--- src/rtl/spi_controller.sv ---
// SPI mode-0 initiator for 16-bit register-access frames.
// Frame: {write, addr[6:0], data[7:0]}, MSB first; read data is the last 8 miso bits.
module spi_controller #(
  parameter int CLK_DIV  = 4,
  parameter int CS_SETUP = 2,
  parameter int CS_HOLD  = 2,
  parameter int CS_IDLE  = 2
) (
  input  logic       clk,
  input  logic       rst_n,
  input  logic       req_valid,
  output logic       req_ready,
  input  logic       req_write,
  input  logic [6:0] req_addr,
  input  logic [7:0] req_data,
  output logic       rsp_valid,
  output logic [7:0] rsp_data,
  output logic       busy,
  output logic       sclk,
  output logic       cs_n,
  output logic       mosi,
  input  logic       miso
);

  localparam logic [2:0] S_IDLE  = 3'd0;
  localparam logic [2:0] S_SETUP = 3'd1;
  localparam logic [2:0] S_SHIFT = 3'd2;
  localparam logic [2:0] S_HOLD  = 3'd3;
  localparam logic [2:0] S_GAP   = 3'd4;

  localparam logic [15:0] DIV_LAST   = 16'(CLK_DIV - 1);
  localparam logic [15:0] SETUP_LAST = 16'(CS_SETUP - 1);
  localparam logic [15:0] HOLD_LAST  = 16'(CS_HOLD - 1);
  localparam logic [15:0] IDLE_LAST  = 16'(CS_IDLE - 1);

  logic [2:0]  state;
  logic [15:0] cnt;
  logic [3:0]  bit_cnt;
  logic [15:0] tx_sr;
  logic [7:0]  rx_sr;

  assign req_ready = (state == S_IDLE);

  always_ff @(posedge clk or negedge rst_n) begin
    if (!rst_n) begin
      state     <= S_IDLE;
      cnt       <= '0;
      bit_cnt   <= '0;
      tx_sr     <= '0;
      rx_sr     <= '0;
      sclk      <= 1'b0;
      cs_n      <= 1'b1;
      mosi      <= 1'b0;
      busy      <= 1'b0;
      rsp_valid <= 1'b0;
      rsp_data  <= '0;
    end else begin
      rsp_valid <= 1'b0;
      unique case (state)
        S_IDLE: begin
          if (req_valid) begin
            tx_sr <= {req_write, req_addr,
                      req_write ? req_data : 8'h00};
            mosi  <= req_write;
            cs_n  <= 1'b0;
            busy  <= 1'b1;
            cnt   <= '0;
            state <= S_SETUP;
          end
        end
        S_SETUP: begin
          if (cnt == SETUP_LAST) begin
            cnt     <= '0;
            bit_cnt <= '0;
            state   <= S_SHIFT;
          end else begin
            cnt <= cnt + 16'd1;
          end
        end
        S_SHIFT: begin
          if (cnt != DIV_LAST) begin
            cnt <= cnt + 16'd1;
          end else begin
            cnt  <= '0;
            sclk <= ~sclk;
            // rising edge samples, falling edge advances
            if (!sclk) begin
              rx_sr <= {rx_sr[6:0], miso};
            end else if (bit_cnt == 4'd15) begin
              state <= S_HOLD;
            end else begin
              bit_cnt <= bit_cnt + 4'd1;
              tx_sr   <= {tx_sr[14:0], 1'b0};
              mosi    <= tx_sr[14];
            end
          end
        end
        S_HOLD: begin
          if (cnt == HOLD_LAST) begin
            cnt       <= '0;
            cs_n      <= 1'b1;
            mosi      <= 1'b0;
            rsp_valid <= 1'b1;
            rsp_data  <= rx_sr;
            state     <= S_GAP;
          end else begin
            cnt <= cnt + 16'd1;
          end
        end
        S_GAP: begin
          if (cnt == IDLE_LAST) begin
            cnt   <= '0;
            busy  <= 1'b0;
            state <= S_IDLE;
          end else begin
            cnt <= cnt + 16'd1;
          end
        end
        default: state <= S_IDLE;
      endcase
    end
  end

endmodule

--- config.mk ---
export PLATFORM = ihp-sg13g2
export DESIGN_NAME = spi_controller
export DESIGN_NICKNAME = d
export VERILOG_FILES = /design/src/rtl/spi_controller.sv
export SDC_FILE = /design/constraint.sdc
export NUM_CORES = 1
export LEC_CHECK = 0
export BUFFER_PORTS_ARGS = -buffer_cell sg13g2_buf_1
export CAP_MARGIN = 30
export CORE_MARGIN = 35
export CORE_UTILIZATION = 40
export CTS_BUF_LIST = sg13g2_buf_2 sg13g2_buf_4 sg13g2_buf_8
export DETAILED_ROUTE_END_ITERATION = 10
export SYNTH_ARGS = -nofsm -noshare
export SYNTH_HDL_FRONTEND = slang
export SYNTH_SLANG_ARGS = --single-unit
--- constraint.sdc ---
create_clock -name clk -period 3.1 [get_ports clk]
set_input_delay 0.62 -clock clk [delete_from_list [all_inputs] [get_ports clk]]
set_output_delay 0.62 -clock clk [all_outputs]
set_load 0.05 [all_outputs]
**Word level (Yosys, flattened, before mapping)**

Index checks and enable logic that the tools add are counted.

- Order comparisons: 0
- Bitwise gates (word level): 2
- Reduce and logical (&&, ||, !) cells: 18
- Div/mod/pow operators: 0
- Mux-type cells: 36
- Multipliers: 0
- $add $sub $neg: 2
- Eq/ne operators: 15
- Shift-type cells: 0

Operators with widths:

| kind | number |
|---|---|
| $mux W15 | 4 |
| $mux W16 | 3 |
| $pmux W16 S3 | 1 |
| $pmux W15 S2 | 1 |
| $mux W3 | 7 |
| $add A16 B1 Y16 const B | 1 |
| $eq A16 B1 Y1 const B | 1 |
| $mux W4 | 4 |
| $ne A16 B2 Y1 const B | 1 |
| $ne A2 B2 Y1 const B | 8 |
| $pmux W3 S5 | 1 |
| $mux W1 | 10 |
| $reduce_and A5 Y1 | 2 |
| $reduce_and A3 Y1 | 3 |
| $mux W8 | 1 |
| $pmux W4 S2 | 1 |
| $reduce_bool A2 Y1 | 4 |
| $reduce_and A7 Y1 | 1 |
| $eq A3 B2 Y1 const B | 2 |
| $reduce_and A2 Y1 | 3 |
| $reduce_and A6 Y1 | 1 |
| $reduce_bool A3 Y1 | 2 |
| $add A4 B1 Y4 const B | 1 |
| $eq A4 B4 Y1 const B | 1 |
| 7 further kinds | 9 |

- Memories: 0
- Word-level logic and storage cells: 84
- Output and inout bits: 14
- Memory bits (read-only): 0
- Input bits: 20
- Bits in writable memories: 0
- Latch bits: 0
- Register bits after elaboration: 59

**Logic depth before layout (Yosys ltp)**

Gate-level depths: netlist of run 1.

- Word-level depth: 5
- Mapped depth: 9
- Gate-level depth less buffers: 5

**Least setup slack after synthesis of run 1**

Ideal clock, no wire load.

- Path kind: reg-to-output
- From: register state[2]
- To: output port req_ready
- Cell stages (with the launch flop): 3
- Buffers on the path: 1
- Data arrival time: 0.860 ns
- Path slack: 1.620 ns
- Required time: 2.480 ns
- Cells stage by stage: dfrbpq_1 buf_1 nor3_1

- Word-level cells in the longest chain between the ends: 1

Ends and longest elaborated chain:

| item | line | source |
|---|---|---|
| start: declaration | 36 | `logic [2:0] state;` |
| start signal: assignment | 46 | `state <= S_IDLE;` |
| start signal: assignment | 68 | `state <= S_SETUP;` |
| start signal: assignment | 75 | `state <= S_SHIFT;` |
| $logic_not A3 Y1 | 42 | `assign req_ready = (state == S_IDLE);` |
| end: declaration | 12 | `output logic req_ready,` |

Every way passes these cells.

**Final worst setup path of run 1**

- From: register cnt[13]
- To: register rx_sr[3]

- Word-level cells in the longest chain between the ends: 3

Ends and longest elaborated chain:

| item | line | source |
|---|---|---|
| start: declaration | 37 | `logic [15:0] cnt;` |
| start signal: assignment | 77 | `cnt <= cnt + 16'd1;` |
| start signal: assignment | 82 | `cnt <= cnt + 16'd1;` |
| start signal: assignment | 107 | `cnt <= cnt + 16'd1;` |
| $ne A16 B2 Y1 | 81 | `if (cnt != DIV_LAST) begin` |
| $not A1 Y1 (no source line) | -- |  |
| $reduce_and A3 Y1 (no source line) | -- |  |
| end signal: assignment | 88 | `rx_sr <= {rx_sr[6:0], miso};` |
| end: declaration | 40 | `logic [7:0] rx_sr;` |

Every way passes these cells.
A chain may end at the register's enable or synchronous reset.

==> results of run 1 <==
cell usage after synthesis (7+ instances only):
| cell type | count | area, um^2 |
|---|---|---|
| inv_1 | 19 | 103 |
| nand3_1 | 7 | 63.5 |
| nor2_1 | 22 | 160 |
| buf_1 | 8 | 58.1 |
| nor3_1 | 10 | 90.7 |
| o21ai_1 | 21 | 191 |
| dfrbpq_1 | 59 | 2890 |
| nand2_1 | 28 | 203 |
| nand4_1 | 9 | 98.0 |
| mux2_1 | 19 | 345 |
| xnor2_1 | 13 | 189 |
| a22oi_1 | 8 | 86.8 |
power by group through the flow:
stage,logic (mW),clock network (mW),registers (mW)
6_report,0.0229,0.608,1.02
5_1_grt,0.0260,0.660,1.02
4_1_cts,0.0235,0.620,1.02
3_5_place_dp,0.0234,0,1.03
3_3_place_gp,0.0229,0,1.03
2_1_floorplan,0.00464,0,1.03
cell type report:
| class | count | area share |
|---|---|---|
| Clock buffer | 17 | 0.0657 |
| Inverter | 19 | 0.0173 |
| Multi-Input combinational cell | 193 | 0.363 |
| Timing Repair Buffer | 53 | 0.0645 |
| Clock inverter | 5 | 0.00456 |
| Sequential cell | 59 | 0.484 |
cells in the final DEF (no fill, tap or decap):
cell type  netlist  routed
nand3_1          7       7
and3_1           1       1
a21o_1           1       1
nor2b_1          2       2
or2_1            3       3
nor4_1           5       5
buf_1            8      53
inv_1           19      24
a22oi_1          8       8
mux2_2           5       5
xnor2_1         13      13
nand2b_1         2       2
and2_1           3       3
nand2_1         28      28
a21oi_1          6       6
nor2_2           3       3
or3_1            2       2
or4_1            3       3
nand4_1          9       9
nor3_1          10      10
a221oi_1         2       2
dfrbpq_1        59      59
nor2_1          22      22
and4_1           4       4
nand2_2          1       1
xor2_1           6       6
buf_8            3      16
nand3b_1         1       1
a21oi_2          1       1
nor3_2           1       1
buf_4            2       1
o21ai_1         21      21
nor4_2           4       4
mux2_1          19      19
kinds of logic after synthesis:
logic type | Yosys count | synth area share
flops | 59 | 0.541
xor+xnor | 19 | 0.0517
simple gates | 111 | 0.199
compound gates | 39 | 0.0727
buf+inv | 34 | 0.0523
mux | 24 | 0.0833
worst max-delay path by stage:
| stage | from | end | slack [ns] | cells past startpoint |
|---|---|---|---|---|
| after CTS | cnt[13] | rx_sr[3] | 1.38 | 5 |
| after detailed placement | req_valid | tx_sr[8] | 1.31 | 8 |
| after global placement | req_valid | tx_sr[5] | 1.33 | 7 |
| final | cnt[13] | rx_sr[3] | 1.38 | 5 |
| after global routing | cnt[13] | rx_sr[3] | 1.25 | 5 |
| after floorplan | state[2] | req_ready | 1.62 | 2 |
state kept, by name, indices dropped and copies added, names as in the netlist:
register	flops
cnt	16
rsp_valid	1
sclk	1
state	3
bit_cnt	4
cs_n	1
tx_sr	15
mosi	1
busy	1
rsp_data	8
rx_sr	8
worst register-to-register path: cells and delay by family, from the launching register on:
family	cells	stage delay (ns)
flops	1	0.20
mux	1	0.24
simple gates	4	1.16
layer usage:
metal / global-route usage / wire [um]
Metal5: 0 / 9
Metal2: 0.0908 / 4830
Metal4: 0 / 130
Metal3: 0.0630 / 4070
per-stage QoR:
step                      instances   util  instance area [um^2]  worst slack (ns)
final                           346  0.472                  5970              1.38
after global routing            346  0.472                  5970              1.25
after CTS                       346  0.472                  5970              1.38
after detailed placement        324  0.439                  5550              1.31
after global placement          324  0.439                  5550              1.33
after floorplan                 286      -                  5340              1.62
==> out/metrics.yaml, run 1 <==
cts:
  numCtsBuffers: 17
  postCtsResizedCells: 0
  clockRootBuffer: "buf_4"
  cts_tree: "built"
  cts_setup_buffers: 0
  ctsHoldBuffers: 0
  h-tree-depth: 4
  clk_latency_ns: 0.33
  cts_num_sinks: 59
  path_clk_slew_ns: 0.03
  clockBufferDepth: 2
job:
  cap_violations: 0
placed_design:
  gp_congestion: 0.498
  port_buffers: 33
  dp_hpwl_um: 7030
critical_path:
  crit_fanout: 8
  rr_worst_depth: 5
  start_kind: "flop"
  critPathKind: "reg2reg"
  path_cells: "or4_1 -> or3_1 -> nor2_2 -> nand4_1 -> mux2_1"
  cp_slowest_cell: "nand4_1"
  cpLargestDelayFamily: "simple AND/OR/NAND/NOR gates"
  cp.arrival_ns: 1.93
  r2r_slack_ns: 1.38
  r2r-start: "cnt[13]"
  r2r_end: "rx_sr[3]"
  cpPeakStageDelay_ns: 0.53
  worst-path-buf-inv: 0
  crit_required_ns: 3.31
  end_kind: "flop"
outcome:
  status: "finished with violations"
  failed_checks: "max-fanout violations"
detailed_routing:
  drc: 0
  initialDrtViolationCount: 79
  antenna_left: 0
  dr.pass1.iters: 4
  wire_per_inst_um: 26.1
  drt-total-wl_um: 9040
  vias: 2140
  viasPerCell: 6.18
timing:
  whs_ns: 0.301
  hold_viol_final: 0
  drv_fanout: 1
  finalCriticalPeriod_ns: 1.72
  skew_ns: 0.00558
  slew_viol_final: 0
  setup_viol: 0
  tightestPinTransition_ns: 0.598
  fin_tns_setup_ns: 0
  period_share: 0.554
  max_freq_mhz: 582
  rsz0062_at_grt: "false"
  maxSlewHeadroom: 0.762
floorplanning:
  io_pins: 34
  die_w_um: 186
  fp.dieH_um: 186
  dieArea_um2: 34400
  row_count: 29
  start_util: 0.423
  tap-cell-count: 0
  core-area_um2: 12600
synthesis:
  ys_ff_latch: 59
  syn_area_per_cell_um2: 18.7
  syn_area_um2: 5340
  syn_nets: 306
  yosysUniqueCellTypes: 35
  seq_area_frac_synth: 0.541
  synth_flop_cell: "dfrbpq_1"
  yosys_warnings: 1
  postSynthCellCount: 286
global_route:
  grt_usage: 0.0378
  grt_antenna_before_repair: 0
  grt_pass1_vias: 2350
  grt_remaining_overflow: 0
  grt_pass1_wl_um: 14500
  grt_max_degree: 17
min_path:
  hold_path.class: "reg2reg"
  min_path_cells: 2
  hp-start: "tx_sr[0]"
  min_to: "tx_sr[0]"
layout:
  n_fill_cell: 725
  diodes: 0
  area.growth.synth_to_final_pct: 11.8
  regArea_um2: 2890
  fin_nets: 363
  drive_gt1_frac: 0.0925
  multi_input_area_um2: 2170
pwr:
  p_total_mw: 1.65
  p_clk_frac: 0.368
  combPwrFrac: 0.014
  ir_drop_mv: 2.89
  p_leak_nw: 448
  p_sw_uw: 232
  swShare: 0.140
  p_seq_frac: 0.618
  powerDensity_nw_per_um2: 277
  p_int_mw: 1.42
No activity file was read; power rests on OpenSTA's default activity.
==> run 2: changes to the inputs <==
--- a/config.mk
+++ b/config.mk
@@ -5,6 +5,7 @@
 export SDC_FILE = /design/constraint.sdc
 export NUM_CORES = 1
 export LEC_CHECK = 0
+export ABC_AREA = 1
 export BUFFER_PORTS_ARGS = -buffer_cell sg13g2_buf_1
 export CAP_MARGIN = 30
 export CORE_MARGIN = 35
==> constraint.sdc (replaced) <==
create_clock -name clk -period 1.4 [get_ports clk]
set_input_delay 0.28 -clock clk [delete_from_list [all_inputs] [get_ports clk]]
set_output_delay 0.28 -clock clk [all_outputs]
set_load 0.05 [all_outputs]
==> run 2 against run 1 <==
Net effect:
- the flow finishes with violations (max-fanout violations, negative setup slack)
- clock power rose by 120%
- combinational power rose to 3.3 times the previous value
- fmax rose by 22%
- sequential share of layout area fell by 4.3 points
- die area fell by 2.1%
- non-clock buffer count rose by 41
- power rose by 120%
- design area rose by 9.8%
- critical path type unchanged
- setup slack got worse by 1.4 ns
- hold slack got worse by 0.17 ns
- routed wire length rose by 8.7%
- cell count rose by 26%
==> out/metrics.yaml, run 2 <==
placed_design:
  dp_hpwl_um: 7260
  gp_congestion: 0.502
  place_ws_ns: -0.0299
  port_buffers: 33
layout:
  diodes: 0
  largest_reg_flops: 16
  fin_nets: 453
  top_regs: "cnt x16, tx_sr x15"
  drive_gt1_frac: 0.188
  top_register: "cnt"
  fin_util: 0.527
  layout_common_cells: "70 x buf_1, 58 x dfrbpq_1, 45 x inv_1"
  final_common_cell: "buf_1"
  area.growth.synth_to_final_pct: 26.9
cts:
  h-tree-depth: 4
  path_clk_slew_ns: 0.03
  clk_latency_ns: 0.33
  ctsHoldBuffers: 0
  cts_tree: "built"
  clockRootBuffer: "buf_4"
  cts_num_sinks: 59
  numCtsBuffers: 17
  clockBufferDepth: 2
floorplanning:
  tap-cell-count: 0
  core-area_um2: 12400
  start_util: 0.416
  die_w_um: 184
  dieArea_um2: 33700
  fp.dieH_um: 184
  io_pins: 34
  row_count: 29
synthesis:
  synth_flop_cell: "dfrbpq_1"
  yosysUniqueCellTypes: 27
  ys_ff_latch: 59
  synth_largest_area_cell: "dfrbpq_1"
  synth_area_leaders: "dfrbpq_1 56%, nor2_1 6.5%, nand2_1 5.9%, o21ai_1 5.5%, a21oi_1 4.6%"
  seq_area_frac_synth: 0.560
  yosys-top-cells-count: "59 x dfrbpq_1, 46 x nor2_1, 42 x nand2_1, 40 x inv_1, 31 x o21ai_1"
  syn_area_um2: 5160
  postSynthCellCount: 330
  syn_nets: 350
  yosys_warnings: 1
  synth_top_area_frac: 0.560
  syn_area_per_cell_um2: 15.6
  synth_most_common_cell: "dfrbpq_1"
detailed_routing:
  drt-total-wl_um: 9830
  dr.pass1.iters: 4
  wire_per_inst_um: 22.5
  antenna_left: 0
  initialDrtViolationCount: 77
  viasPerCell: 5.69
  vias: 2482
  drc: 0
min_path:
  hold_path.class: "in2reg"
global_route:
  busiest_layer: "Metal2"
  grt_antenna_before_repair: 0
  use_metal3: 0.0678
  grt_use_metal4: 0
  metal2_usage: 0.0908
  grt_pass1_wl_um: 14900
  grt_pass1_vias: 2476
  grt_usage: 0.0391
  grt_max_degree: 17
  grt_remaining_overflow: 0
timing:
  slew_viol_final: 0
  maxSlewHeadroom: 0.906
  whs_ns: 0.129
  tightestPinTransition_ns: 0.236
  drv_fanout: 1
  finalCriticalPeriod_ns: 1.41
  hold_viol_final: 0
  fin_tns_setup_ns: -0.0137
  period_share: 1.01
  setup_viol: 1
  max_freq_mhz: 707
  layout_setup_ws_ns: -0.0137
  skew_ns: 0.00281
  rsz0062_at_grt: "true"
critical_path:
  cp.arrival_ns: 1.62
  critPathKind: "reg2reg"
  crit_fanout: 3
  end_kind: "flop"
  start_kind: "flop"
  crit_required_ns: 1.61
job:
  cap_violations: 0
pwr:
  ir_drop_mv: 14.0
  powerDensity_nw_per_um2: 567
  p_leak_nw: 402
  p_total_mw: 3.71
outcome:
  status: "finished with violations"
  failed_checks: "max-fanout violations, negative setup slack"
[run 2: what timing repair did]
| action | in CTS | in global routing |
|---|---|---|
| cloned | 0 | 0 |
| setup endpoints to repair | 13 | 39 |
| pin swaps | 2 | 8 |
| setup buffers | 2 | 9 |
| gates resized for setup | 3 | 37 |
[run 2: final cells by class]
cell class                 count  area (um^2)
timing repair buffer          94          933
multi-input combinational    217         2060
clock inverter                 5         27.2
inverter                      44          250
sequential                    59         2890
clock buffer                  17          392
fill                         724         5870
[run 2: where the power goes]
group | total [mW] | switching, mW | internal (mW)
Clock | 1.36 | 0.488 | 0.870
Sequential | 2.28 | 0.00612 | 2.27
Combinational | 0.0765 | 0.0470 | 0.0294
[run 2: routing by layer]
metal,wire [um],up-vias
Metal5,0,-
Metal4,183,0
Metal3,4560,36
Metal2,5080,1097
Metal1,-,1349
[run 2: critical path, cell delays in order, from the launching register on]
cell      delay [ns]
dfrbpq_1        0.19
buf_2           0.09
nand2_1         0.07
nor2_2          0.08
nand4_1         0.18
nor3_1          0.17
nand4_1         0.19
nor2_1          0.09
nand4_1         0.10
nand2b_1        0.06
nor2b_1         0.10
[run 2: path summary, 6_finish.rpt]
path / end / slack (ns) / startpoint / depth (start not counted)
max: cnt[15] / -0.01 / cnt[2] / 10
min: rx_sr[0] / 0.13 / miso / 3
max reg2reg: cnt[15] / -0.01 / cnt[2] / 10
min reg2reg: bit_cnt[3] / 0.28 / bit_cnt[3] / 2
max in group asynchronous: cnt[2] / 0.82 / rst_n / 3
min in group asynchronous: rx_sr[0] / 0.29 / rst_n / 1
[run 2: cell families after synthesis]
group	Yosys count	synth area share
buffers and inverters	54	0.0636
multiplexers	1	0.00352
AND/OR/NAND/NOR	149	0.250
flip-flops	59	0.560
AO/OA/AOI/OAI	67	0.122
[run 2: metrics by stage]
stage	cell area (um^2)	std cells
after global routing	6550	436
after detailed placement	5760	403
after global placement	5760	403
after CTS	6230	427
after floorplan	5160	330
final	6550	436
